--- config.mk ---
export PLATFORM = asap7
export DESIGN_NAME = reg_user_loader
export DESIGN_NICKNAME = d
export VERILOG_FILES = /design/src/rtl/reg_user_pkg.sv /design/src/rtl/strobe_edge.sv /design/src/rtl/reg_user_loader.sv
export SDC_FILE = /design/constraint.sdc
export NUM_CORES = 1
export LEC_CHECK = 0
export ABC_AREA = 1
export BUFFER_PORTS_ARGS = -buffer_cell BUFx2_ASAP7_75t_R
export CORE_UTILIZATION = 54
export CORNER = BC
export CTS_CLUSTER_SIZE = 12
export DETAILED_ROUTE_END_ITERATION = 7
export PLACE_DENSITY = 0.79
export SYNTH_ARGS = -nofsm -noshare
export SYNTH_HDL_FRONTEND = slang
export SYNTH_SLANG_ARGS = --single-unit
--- constraint.sdc ---
# times in ps, capacitances in fF
create_clock -name CLK -period 250 [get_ports CLK]
set_input_delay 12.5 -clock CLK [delete_from_list [all_inputs] [get_ports CLK]]
set_output_delay 12.5 -clock CLK [all_outputs]
set_load 2 [all_outputs]
--- src/rtl/reg_user_pkg.sv ---
// Shared types and sizes for the user-register byte loader.
package reg_user_pkg;
  localparam int REG_USER_W     = 64;
  localparam int BYTE_W         = 8;
  localparam int REG_USER_BYTES = 8;
  localparam int CNT_W          = 4;

  typedef enum logic [1:0] {
    IDLE    = 2'd0,
    COLLECT = 2'd1,
    COMMIT  = 2'd2
  } state_t;
endpackage

--- src/rtl/strobe_edge.sv ---
// Rising-edge detector for a level strobe.
// When REG_USER_LOADER_SYNC_EN is defined, a 2-flop synchronizer precedes the edge register.
module strobe_edge (
  input  logic clk,
  input  logic rst,
  input  logic strobe,
  output logic evt
);
  logic level;
  logic level_q;

`ifdef REG_USER_LOADER_SYNC_EN
  logic [1:0] sync;
  always_ff @(posedge clk or posedge rst) begin
    if (rst) sync <= 2'b00;
    else     sync <= {sync[0], strobe};
  end
  assign level = sync[1];
`else
  assign level = strobe;
`endif

  always_ff @(posedge clk or posedge rst) begin
    if (rst) level_q <= 1'b0;
    else     level_q <= level;
  end

  assign evt = level & ~level_q;
endmodule

--- src/rtl/reg_user_loader.sv ---
// Byte-serial loader for the 64-bit user register: collects eight bytes, then pulses E with the word.
// Optional input synchronizers are enabled by defining REG_USER_LOADER_SYNC_EN.
module reg_user_loader
  import reg_user_pkg::*;
#(
  parameter int AUTO_COMMIT = 0
) (
  input  logic                  CLK,
  input  logic                  R,
  input  logic [BYTE_W-1:0]     byte_in,
  input  logic                  push,
  input  logic                  commit,
  input  logic                  clear,
  output logic [REG_USER_W-1:0] data,
  output logic                  E,
  output logic [CNT_W-1:0]      byte_cnt,
  output logic                  full,
  output logic                  overflow
);
  logic push_evt;
  logic commit_evt;
  logic clear_evt;

  state_t                state;
  logic [REG_USER_W-1:0] shadow;
  logic [REG_USER_W-1:0] shadow_push;

  strobe_edge u_push_edge   (.clk(CLK), .rst(R), .strobe(push),   .evt(push_evt));
  strobe_edge u_commit_edge (.clk(CLK), .rst(R), .strobe(commit), .evt(commit_evt));
  strobe_edge u_clear_edge  (.clk(CLK), .rst(R), .strobe(clear),  .evt(clear_evt));

  // Shadow with the incoming byte merged into the lane selected by the current count.
  genvar gi;
  generate
    for (gi = 0; gi < REG_USER_BYTES; gi++) begin : g_lane
      assign shadow_push[gi*BYTE_W +: BYTE_W] =
        (byte_cnt[2:0] == 3'(gi)) ? byte_in : shadow[gi*BYTE_W +: BYTE_W];
    end
  endgenerate

  assign full = (byte_cnt == CNT_W'(REG_USER_BYTES));

  always_ff @(posedge CLK or posedge R) begin
    if (R) begin
      state    <= IDLE;
      shadow   <= '0;
      byte_cnt <= '0;
      data     <= '0;
      E        <= 1'b0;
      overflow <= 1'b0;
    end else begin
      E <= 1'b0;
      case (state)
        IDLE, COLLECT: begin
          if (clear_evt) begin
            shadow   <= '0;
            byte_cnt <= '0;
            overflow <= 1'b0;
            state    <= IDLE;
          end else if (commit_evt && state == COLLECT) begin
            data  <= shadow;
            E     <= 1'b1;
            state <= COMMIT;
          end else if (push_evt) begin
            if (!full) begin
              shadow   <= shadow_push;
              byte_cnt <= byte_cnt + 4'd1;
              if (AUTO_COMMIT != 0 && byte_cnt == 4'd7) begin
                data  <= shadow_push;
                E     <= 1'b1;
                state <= COMMIT;
              end else begin
                state <= COLLECT;
              end
            end else begin
              overflow <= 1'b1;
            end
          end
        end
        COMMIT: begin
          // Events are ignored here; the word has been handed off, so start fresh.
          shadow   <= '0;
          byte_cnt <= '0;
          state    <= IDLE;
        end
        default: state <= IDLE;
      endcase
    end
  end
endmodule

==> results of run 1 <==
==> power breakdown <==
group          switching, W  total [W]  internal (W)
Clock              0.000341   0.000903      0.000562
Sequential         0.000221    0.00151       0.00129
Combinational      0.000923    0.00153      0.000608
==> layout make-up <==
class	count	share of cell area, %
multi-input cells	384	33.31
repair buffers	131	8.270
tie cells	139	4.796
inverters	150	5.395
clock buffers	24	3.853
well taps	102	2.346
clock inverters	7	0.4601
flip-flops and latches	139	41.57
==> cell families (layout without fill, tap and decap cells) <==
family	after synthesis	count (layout)	share of synthesized area, %
and+or+nand+nor	238	238	25.39
DFF	139	139	49.63
other	1	139	0.04120
xor gates and xnor gates	2	2	0.3021
buffers and inverters	197	312	10.74
AOI/OAI and AO/OA	144	144	13.90
==> placed cells by master (no fill, tap or decap), types with 2 or more instances in the layout <==
cell type,count
OAI21x1_ASAP7_75t_R,69
NOR2x1_ASAP7_75t_R,70
XOR2x2_ASAP7_75t_R,2
INVx3_ASAP7_75t_R,6
BUFx8_ASAP7_75t_R,2
BUFx2_ASAP7_75t_R,103
NAND2x2_ASAP7_75t_R,15
BUFx6f_ASAP7_75t_R,9
BUFx3_ASAP7_75t_R,19
BUFx10_ASAP7_75t_R,16
AND2x2_ASAP7_75t_R,3
TIEHIx1_ASAP7_75t_R,139
DFFASRHQNx1_ASAP7_75t_R,139
INVx4_ASAP7_75t_R,4
INVx2_ASAP7_75t_R,10
NOR2x2_ASAP7_75t_R,5
NAND2x1_ASAP7_75t_R,68
BUFx12_ASAP7_75t_R,5
AO21x1_ASAP7_75t_R,71
AOI21x1_ASAP7_75t_R,2
AND3x1_ASAP7_75t_R,8
NAND3x1_ASAP7_75t_R,64
INVx1_ASAP7_75t_R,136
==> repair_timing <==
action / in CTS / in global routing
endpoints found under the hold margin: 37 / 2
endpoints found under the setup margin: 0 / 0
hold buffers: 18 / 2
==> worst max-delay path, stage by stage, from the launching register on <==
cell                     delay [ps]
DFFASRHQNx1_ASAP7_75t_R          64
INVx3_ASAP7_75t_R                13
NOR2x1_ASAP7_75t_R               15
NAND3x2_ASAP7_75t_R              19
NAND2x1_ASAP7_75t_R              13
NOR2x2_ASAP7_75t_R               12
BUFx6f_ASAP7_75t_R               25
NAND3x1_ASAP7_75t_R              15
NAND2x1_ASAP7_75t_R              11
==> state kept, by name (all words and copies together) (netlist names) <==
register and cells:
u_commit_edge.level_q 1, shadow 64, u_clear_edge.level_q 1, data 64, u_push_edge.level_q 1, state 2
overflow 1, byte_cnt 4, E 1
==> per-stage QoR <==
stage	cell area (µm²)	hold slack, ps
floorplan	112.2	2.528
global placement	119.8	14.92
detailed placement	119.8	15.45
CTS	126.6	0.5249
global route	126.8	1.423
finish	126.8	3.702
==> per-layer routing <==
layer,global-route usage (%),part of all wire (%)
M7,0,0
M4,2.873,9.8
M3,17.39,49
M6,0,0
M5,2.558,2.6
M2,22.31,38
==> worst paths after layout <==
| check | cells after the start | startpoint | endpoint |
|---|---|---|---|
| worst min register to register | 1 | overflow | overflow |
| max in group asynchronous | 6 | R | data[14] |
| min in group asynchronous | 6 | R | data[39] |
| worst min-delay path | 5 | byte_in[2] | shadow[2] |
| worst max-delay path | 8 | state[1] | shadow[11] |
| worst max register to register | 8 | state[1] | shadow[11] |
==> Flow_metrics.wiki, run 1 <==
{| class="wikitable"
! Metric !! Value
|-
| Number of DRC violations after detailed-routing iteration 0 || 162
|-
| Buffer depth of the longest clock path || 2
|-
| Fmax achieved || 4.484 GHz
|-
| Most frequent cell after synthesis || DFFASRHQNx1_ASAP7_75t_R
|-
| Number of fill cells || 1,011
|-
| Pin count of the biggest net entering global routing || 59
|-
| Routed via count || 6,573
|-
| Setup Fix Bufs, Post-CTS || 0
|-
| Full die area || 256.7 µm²
|-
| Diodes inserted || 0
|-
| Register-to-register setup slack || 27 ps
|-
| Total congestion overflow after global routing || 0
|-
| Yosys warning total || 1
|-
| Die Width || 16.02 µm
|-
| Detail Route Antenna Nets || 0
|-
| Max_cap viols || 0
|-
| Required time of the critical path || 296 ps
|-
| Data arrival time at the worst-slack endpoint || 269 ps
|-
| Startpoint types || flip-flop
|-
| DRC || 0
|-
| Post-Synthesis Cells || 721
|-
| Kind of end point of the critical path || flip-flop
|-
| Core outline area || 192.6 µm²
|-
| Count of non-filler cells in the finished layout || 1,076
|-
| Sequential cell area in the final layout || 52.69 µm²
|-
| Worst slew margin relative to its limit || 66.05%
|-
| First-pass iteration count of the detailed router || 4
|-
| PD cells || 31,140 mW/mm²
|-
| Wire length on M3 || 906 µm
|-
| Final layout net count || 975
|-
| Number of slew-limit violations in the final report || 0
|-
| Wire length per cell || 1.719 µm
|-
| Global-route wire length before repair || 3071 µm
|-
| Sum of routed wire segments on M2 || 712 µm
|-
| Vertical die dimension || 16.02 µm
|-
| Synth unique cells || 28
|-
| Row count || 51
|-
| RSZ-0062 raised after global routing || no
|-
| Final core occ || 65.82%
|-
| Run status || finished, final reports clean
|-
| Synth Flop Type || DFFASRHQNx1_ASAP7_75t_R
|-
| Peak fanout along the critical path || 31
|-
| CTS buffer count || 17
|-
| Per-instance average area after synthesis || 0.1473 µm²
|-
| I/O pins || 84
|-
| Post-layout power || 0.003947 W
|-
| H-tree depth reported by CTS || 4
|-
| Hpwl dp || 1296 µm
|-
| Yosys reg bits || 139
|-
| TritonCTS clock tree || built
|-
| Clock transition at the registers of the reported paths || 12 ps
|-
| Finish-stage setup viols || 0
|-
| Cell area after synthesis || 106.2 µm²
|-
| Min-delay worst type || input pin to flip-flop
|-
| Post-synthesis async set-or-reset flop share || 100.0%
|-
| DP Cell Count || 1,025
|-
| Latest clock arrival within the worst-skew pair || 61 ps
|-
| Fraction of layout cells with a size suffix above 1 || 20.94%
|-
| Most common library cells after synthesis || DFFASRHQNx1_ASAP7_75t_R, INVx1_ASAP7_75t_R, AO21x1_ASAP7_75t_R, NOR2x1_ASAP7_75t_R, OAI21x1_ASAP7_75t_R
|-
| Synth top area share || 49.63%
|-
| Clock tree root driver cell || BUFx4_ASAP7_75t_R
|-
| Total wire length || 1850 µm
|-
| Tmin final || 223.0 ps
|-
| Tightest Pin Transition || 108.6 ps
|-
| Port Buffer Count || 83
|-
| Critical path class || flip-flop to flip-flop
|-
| Leakage power figure || 56.80 nW
|-
| Vias per Instance || 6.109
|-
| Worst Skew || 3.553 ps
|-
| M4 layer wire length in the routed design || 181 µm
|-
| Max IR drop VDD || 8559 µV
|-
| P&R area growth vs syn || 19.39%
|-
| Initial core utilization || 55.13%
|-
| Least setup slack across all paths after layout || 26.97 ps
|-
| Accumulated negative setup slack || 0 ps
|-
| Top area cells in the synthesized netlist || DFFASRHQNx1_ASAP7_75t_R, NAND3x1_ASAP7_75t_R, OAI21x1_ASAP7_75t_R
|-
| Part of the Yosys area used for sequential elements || 49.63%
|-
| Period utilisation layout || 89.21%
|-
| Post-synth top area cell || DFFASRHQNx1_ASAP7_75t_R
|-
| Number of gates given a new drive strength after cts || 0
|-
| GPL Wtd Cong || 0.5536
|-
| Area used by multi-input combinational logic || 42.22 µm²
|-
| Overall Global Routing Usage || 9.150%
|-
| Via count of the first global-routing pass || 6,230
|-
| Hold Violations, Final || 0
|-
| Placement-stage worst setup slack || 36.44 ps
|-
| Clock sink count || 139
|}
No activity file was read; power rests on OpenSTA's default activity.
==> run 2: changes to the inputs <==
--- a/config.mk
+++ b/config.mk
@@ -6,12 +6,13 @@
 export NUM_CORES = 1
 export LEC_CHECK = 0
 export ABC_AREA = 1
-export BUFFER_PORTS_ARGS = -buffer_cell BUFx2_ASAP7_75t_R
-export CORE_UTILIZATION = 54
+export BUFFER_PORTS_ARGS = -buffer_cell BUFx3_ASAP7_75t_R
+export CORE_UTILIZATION = 64
 export CORNER = BC
 export CTS_CLUSTER_SIZE = 12
 export DETAILED_ROUTE_END_ITERATION = 7
-export PLACE_DENSITY = 0.79
+export PLACE_DENSITY = 0.87
+export SETUP_SLACK_MARGIN = 40.0
 export SYNTH_ARGS = -nofsm -noshare
 export SYNTH_HDL_FRONTEND = slang
 export SYNTH_SLANG_ARGS = --single-unit
==> constraint.sdc (replaced) <==
# times in ps, capacitances in fF
create_clock -name CLK -period 280 [get_ports CLK]
set_input_delay 14 -clock CLK [delete_from_list [all_inputs] [get_ports CLK]]
set_output_delay 14 -clock CLK [all_outputs]
set_load 2 [all_outputs]
==> Flow_metrics.wiki, run 2 (synthesis gave the netlist of run 1 again) <==
{| class="wikitable"
! Metric !! Value
|-
| Relative contribution of sequential cells to total power || 37.1% (-1.2 points)
|-
| Final core occ || 78.87% (+13 points)
|-
| Violations in the final reports || max-slew violations, negative setup slack
|-
| Peak fanout along the critical path || 128 (+310%)
|-
| Finish-stage setup viols || 44 (+44)
|-
| Tmin final || 343.3 ps (+120.2 ps)
|-
| Period utilisation layout || 122.6% (+33 points)
|-
| H-tree depth reported by CTS || 4 (unchanged)
|-
| Latest clock arrival within the worst-skew pair || 66 ps (+4 ps)
|-
| Internal || 0.002319 W (-5.8%)
|-
| Full die area || 221.4 µm² (-14%)
|-
| RSZ-0062 raised after global routing || yes
|-
| Initial core utilization || 65.10% (+10 points)
|-
| Startpoint types || flip-flop
|-
| Fmax achieved || 2.913 GHz (-35%)
|-
| Vertical die dimension || 14.88 µm (-7.1%)
|-
| I/O pins || 84 (unchanged)
|-
| Top Registers || data: 64 flops, shadow: 64 flops, byte_cnt: 4 flops
|-
| Clock transition at the registers of the reported paths || 13 ps (about the same)
|-
| Run status || complete, but fails checks
|-
| Via count of the first global-routing pass || 6,351 (+1.9%)
|-
| Pin count of the biggest net entering global routing || 129 (+120%)
|-
| Cell family with most CP delay || simple AND/OR/NAND/NOR gates
|-
| Number of slew-limit violations in the final report || 88 (+88)
|-
| Startpoint of the lowest-slack hold path || byte_in[1]
|-
| Detail Route Antenna Nets || 0 (unchanged)
|-
| Worst hold slack after final layout || 8.402 ps (+4.700 ps)
|-
| Core outline area || 163.1 µm² (-15%)
|-
| GPL Wtd Cong || 0.5646 (+2.0%)
|-
| Combinational group share of total power || 39.7% (+0.9 points)
|-
| Total net switching power || 0.001362 W (-8.3%)
|-
| Worst Path Buf+Inv || 2 (unchanged)
|-
| Final layout net count || 970 (-0.51%)
|-
| Max_cap viols || 0 (unchanged)
|-
| Sequential cell area in the final layout || 52.69 µm² (unchanged)
|-
| Area used by multi-input combinational logic || 42.94 µm² (+1.7%)
|-
| DRC || 0 (unchanged)
|-
| Clock group share of total power || 23.2% (+0.3 points)
|-
| Port Buffer Count || 83 (unchanged)
|-
| Most used cell along the critical path || NOR2x1_ASAP7_75t_R
|-
| Number of fill cells || 746 (-26%)
|-
| Tightest Pin Transition || 484.5 ps (+375.9 ps)
|-
| Total congestion overflow after global routing || 0 (unchanged)
|-
| Vias per Instance || 6.397 (+4.7%)
|-
| Critical path class || flip-flop to flip-flop
|-
| Crit Reg-Reg Startpoint || state[1]
|-
| Buffer depth of the longest clock path || 2 (unchanged)
|-
| Switching part of the total power || 37.01% (-0.63 points)
|-
| Crit-path cells || INVx3 > NOR2x1 > NAND3x2 > BUFx24 > NOR2x1 > AO21x1
|-
| TritonCTS clock tree || built
|-
| Diodes inserted || 0 (unchanged)
|-
| Register-to-register setup slack || -63 ps (-90 ps)
|-
| Data arrival time at the worst-slack endpoint || 400 ps (+131 ps)
|-
| Wire length per cell || 1.846 µm (+7.4%)
|-
| Total wire length || 1964 µm (+6.2%)
|-
| Global-route wire length before repair || 3144 µm (+2.4%)
|-
| Fraction of layout cells with a size suffix above 1 || 21.96% (+1.0 points)
|-
| Min-delay worst type || input pin to flip-flop
|-
| Kind of end point of the critical path || flip-flop
|-
| Least setup slack across all paths after layout || -63.26 ps (-90.23 ps)
|-
| Row count || 47 (-7.8%)
|-
| Most used cells in the layout excluding fill and tap cells || DFFASRHQNx1_ASAP7_75t_R, TIEHIx1_ASAP7_75t_R, INVx1_ASAP7_75t_R
|-
| Leakage power figure || 59.92 nW (+5.5%)
|-
| Required time of the critical path || 337 ps (+41 ps)
|-
| Overall Global Routing Usage || 11.04% (+1.9 points)
|-
| P&R area growth vs syn || 21.15%
|-
| Max IR drop VDD || 7996 µV (-6.6%)
|-
| PD cells || 28,620 mW/mm² (-8.1%)
|-
| Clock sink count || 139 (unchanged)
|-
| Routed via count || 6,806 (+3.5%)
|-
| Max stage delay cell, worst path || DFFASRHQNx1_ASAP7_75t_R
|-
| CTS buffer count || 17 (unchanged)
|-
| Die Width || 14.88 µm (-7.1%)
|-
| Hpwl dp || 1271 µm (-2.0%)
|-
| Peak per-stage delay on the critical path || 57 ps (-7 ps)
|-
| Hold Violations, Final || 0 (unchanged)
|-
| Worst slew margin relative to its limit || -51.41% (-120 points)
|-
| Number of DRC violations after detailed-routing iteration 0 || 213 (+31%)
|-
| Worst Skew || 6.952 ps (+3.399 ps)
|-
| Clock tree root driver cell || BUFx4_ASAP7_75t_R
|-
| Startpoint of the most critical setup path || state[1]
|-
| First-pass iteration count of the detailed router || 4 (unchanged)
|}
-- run 2: cell count changes in the layout (fill, tap and decap cells not counted), moves of 2 or more --
cell / delta
BUFx12_ASAP7_75t_R: +2
BUFx2_ASAP7_75t_R: -83
BUFx3_ASAP7_75t_R: +79
BUFx6f_ASAP7_75t_R: -2
NOR2x1_ASAP7_75t_R: -12
NOR2x2_ASAP7_75t_R: +12
-- run 2: worst register-to-register path: cells and delay by family, from the launching register on --
family	cells	stage delay [ps]
AO/OA/AOI/OAI	1	24
buffers and inverters	2	39
flip-flops	1	57
AND/OR/NAND/NOR	3	216
-- run 2: layer usage --
| metal | routed length, µm | track usage, % | vias up |
|---|---|---|---|
| M4 | 216 | 3.578 | 67 |
| M7 | 0 | 0 | - |
| M2 | 682 | 25.32 | 3749 |
| M3 | 1023 | 22.44 | 459 |
| M5 | 42 | 2.770 | 0 |
| M6 | 0 | 0 | 0 |
| M1 | - | - | 2531 |
-- run 2: path summary, 6_finish.rpt --
path	to	cells past startpoint
worst max-delay path	data[42]	6
worst min-delay path	shadow[49]	5
worst max register to register	data[42]	6
worst min register to register	overflow	1
max in group asynchronous	data[62]	6
min in group asynchronous	data[8]	6
-- run 2: power groups by stage --
stage | clock network (W) | registers, W | logic [W]
6_report | 0.000854 | 0.00136 | 0.00146
3_3_place_gp | 0 | 0.00136 | 0.00142
3_5_place_dp | 0 | 0.00137 | 0.00144
4_1_cts | 0.000855 | 0.00135 | 0.00146
2_1_floorplan | 0 | 0.00133 | 0.00111
5_1_grt | 0.000881 | 0.00138 | 0.00153
-- run 2: per-stage QoR --
step	cells	setup TNS, ps	power (W)	instance area, µm²	setup slack [ps]
2_1_floorplan	859	0	0.002439	112.2	79.23
3_3_place_gp	1006	0	0.002777	120.0	49.98
3_5_place_dp	1006	0	0.002803	120.0	44.93
4_1_cts	1058	0	0.003666	127.4	51.42
5_1_grt	1064	0	0.003789	128.6	14.41
6_report	1064	-1710	0.003681	128.6	-63.26
-- run 2: repair_timing --
action	CTS	global route
setup buffers	2	4
setup endpoints to repair	1	47
hold buffers	18	2
pin swaps	1	1
resized for setup	0	13
endpoints found under the hold margin	50	11
-- run 2: layout make-up --
cell class | count | share of cell area [%]
clock buffers | 26 | 4.160
clock inverters | 6 | 0.3854
inverters | 150 | 5.316
multi-input cells | 384 | 33.38
flip-flops and latches | 139 | 40.97
well taps | 94 | 2.131
tie cells | 139 | 4.727
repair buffers | 126 | 8.932
==> run 3: changes to the inputs <==
--- a/config.mk
+++ b/config.mk
@@ -6,11 +6,11 @@
 export NUM_CORES = 1
 export LEC_CHECK = 0
 export ABC_AREA = 1
-export BUFFER_PORTS_ARGS = -buffer_cell BUFx3_ASAP7_75t_R
-export CORE_UTILIZATION = 64
+export CORE_UTILIZATION = 68
 export CORNER = BC
 export CTS_CLUSTER_SIZE = 12
 export DETAILED_ROUTE_END_ITERATION = 7
+export DONT_BUFFER_PORTS = 1
 export PLACE_DENSITY = 0.87
 export SETUP_SLACK_MARGIN = 40.0
 export SYNTH_ARGS = -nofsm -noshare
==> Flow_metrics.wiki, run 3 (synthesis gave the netlist of run 1 again) <==
{| class="wikitable"
! Metric !! Value
|-
| Run status || complete, but fails checks
|-
| Violations in the final reports || max-slew violations, negative setup slack
|-
| Peak fanout along the critical path || 128 (unchanged)
|-
| Pin count of the biggest net entering global routing || 129 (unchanged)
|-
| CTS buffer count || 17 (unchanged)
|-
| Vertical die dimension || 14.50 µm (-2.6%)
|-
| Via count of the first global-routing pass || 6,022 (-5.2%)
|-
| Max IR drop VDD || 7477 µV (-6.5%)
|-
| Initial core utilization || 70.36% (+5.3 points)
|-
| Clock transition at the registers of the reported paths || 13 ps (about the same)
|-
| Period utilisation layout || 109.1% (-13 points)
|-
| Post-layout power || 0.003364 W (-8.6%)
|-
| Critical path class || flip-flop to flip-flop
|-
| Vias per Instance || 6.730 (+5.2%)
|-
| Detail Route Antenna Nets || 0 (unchanged)
|-
| Die Width || 14.50 µm (-2.6%)
|-
| Worst Hold Depth || 3 (-2)
|-
| PD cells || 27,820 mW/mm² (-2.8%)
|-
| Most used cells in the layout excluding fill and tap cells || DFFASRHQNx1_ASAP7_75t_R, TIEHIx1_ASAP7_75t_R, INVx1_ASAP7_75t_R
|-
| Min-delay worst type || input pin to flip-flop
|-
| Required time of the critical path || 326 ps (-11 ps)
|-
| Routed via count || 6,616 (-2.8%)
|-
| Tmin final || 305.5 ps (-37.71 ps)
|-
| DP Cell Count || 919 (-8.6%)
|-
| Peak per-stage delay on the critical path || 52 ps (-5 ps)
|-
| RSZ-0062 raised after global routing || no
|-
| GPL Wtd Cong || 0.5788 (+2.5%)
|-
| Fmax achieved || 3.273 GHz (+12%)
|-
| Wire length per cell || 2.016 µm (+9.2%)
|-
| Top Registers || data: 64 flops, shadow: 64 flops, byte_cnt: 4 flops
|-
| DRC || 0 (unchanged)
|-
| Accumulated negative setup slack || -363.9 ps (+1347 ps)
|-
| Global-route wire length before repair || 3076 µm (-2.2%)
|-
| Hpwl dp || 1290 µm (+1.5%)
|-
| Finish-stage setup viols || 26 (-41%)
|-
| Tightest Pin Transition || 339.8 ps (-144.8 ps)
|-
| Total wire length || 1982 µm (+0.92%)
|-
| Clock tree root driver cell || BUFx4_ASAP7_75t_R
|-
| Final layout net count || 893 (-7.9%)
|-
| Worst slew margin relative to its limit || -6.174% (+45 points)
|-
| Row count || 45 (-4.3%)
|-
| Least setup slack across all paths after layout || -25.55 ps (+37.71 ps)
|-
| Total congestion overflow after global routing || 0 (unchanged)
|-
| Hold Violations, Final || 0 (unchanged)
|-
| Clock sink count || 139 (unchanged)
|-
| Max_cap viols || 0 (unchanged)
|-
| P&R area growth vs syn || 13.90%
|-
| Port Buffer Count || 0 (-100%)
|-
| Buffer depth of the longest clock path || 2 (unchanged)
|-
| Kind of end point of the critical path || flip-flop
|-
| Data arrival time at the worst-slack endpoint || 352 ps (-49 ps)
|-
| Startpoint types || flip-flop
|-
| Cell depth of the worst setup path || 6 (unchanged)
|-
| Fraction of layout cells with a size suffix above 1 || 14.67% (-7.3 points)
|-
| Worst reg-to-reg path cell count || 6 (unchanged)
|-
| H-tree depth reported by CTS || 4 (unchanged)
|-
| Core outline area || 150.9 µm² (-7.5%)
|-
| Worst Skew || 3.903 ps (-3.049 ps)
|-
| Diodes inserted || 0 (unchanged)
|-
| Overall Global Routing Usage || 11.50% (+0.46 points)
|-
| Number of slew-limit violations in the final report || 30 (-66%)
|-
| Instance area after placement || 112.5 µm² (-6.2%)
|-
| Leakage power figure || 53.63 nW (-10%)
|-
| I/O pins || 84 (unchanged)
|-
| Count of non-filler cells in the finished layout || 983 (-7.6%)
|-
| Cell family with most CP delay || simple AND/OR/NAND/NOR gates
|-
| Crit-path cells || NAND2x2 > BUFx3 > NAND3x2 > BUFx24 > NOR2x1 > AO21x1
|-
| Number of DRC violations after detailed-routing iteration 0 || 149 (-30%)
|-
| TritonCTS clock tree || built
|-
| Full die area || 210.1 µm² (-5.1%)
|-
| Latest clock arrival within the worst-skew pair || 62 ps (-4 ps)
|-
| Placement-stage worst setup slack || 46.50 ps (+1.562 ps)
|-
| Area of all placed cells without fillers || 120.9 µm² (-6.0%)
|-
| First-pass iteration count of the detailed router || 4 (unchanged)
|-
| Worst Path Buf+Inv || 2 (unchanged)
|-
| Max stage delay cell, worst path || DFFASRHQNx1_ASAP7_75t_R
|}
-- run 3: what timing repair did --
action | in CTS | in global routing
hold buffers | 22 | 1
setup buffers | 0 | 9
hold endpoints to repair | 70 | 9
resized for setup | 0 | 8
endpoints found under the setup margin | 0 | 82
-- run 3: cell type report --
type                    count  area, µm²
clock buffers              24      4.768
clock inverters             8     0.6415
fillers                   643      29.98
inverters                 150      6.838
multi-input cells         384      42.69
flip-flops and latches    139      52.69
well taps                  90      2.624
tie cells                 139      6.080
repair buffers             49      4.593
-- run 3: per-layer routing --
| metal | vias up | global-route usage, % | wire (µm) |
|---|---|---|---|
| M4 | 70 | 3.980 | 270 |
| M6 | 0 | 0 | 0 |
| M1 | 2377 | - | - |
| M2 | 3618 | 25.36 | 596 |
| M7 | - | 0 | 0 |
| M3 | 551 | 24.22 | 1056 |
| M5 | 0 | 2.770 | 59 |
-- run 3: path summary, 6_finish.rpt --
check / from / end / slack (ps)
hold / removal: byte_in[4] / shadow[4] / 3
hold reg to reg: overflow / overflow / 45
setup reg to reg: u_clear_edge.level_q / data[47] / -26
max in group asynchronous: R / shadow[51] / 177
setup / recovery: u_clear_edge.level_q / data[47] / -26
min in group asynchronous: R / shadow[41] / 13
-- run 3: per-stage QoR --
step	utilization, %	hold slack (ps)
6_report	80.14	3.221
5_1_grt	80.14	1.850
4_1_cts	79.22	0.01823
3_5_place_dp	74.57	4.124
3_3_place_gp	74.57	4.109
2_1_floorplan	-	4.028
-- run 3: worst reg2reg max path: cells and delay by family, from the launching register on --
kind	cells	stage delay, ps
AOI/OAI and AO/OA	1	19
buffers and inverters	2	48
DFF	1	52
and+or+nand+nor	3	171
-- run 3: power breakdown --
group	internal, W	total (W)	switching, W
sequential	0.00115	0.00135	0.000199
combinational	0.000407	0.00122	0.000816
clock	0.000487	0.000789	0.000302
total	0.00205	0.00336	0.00132
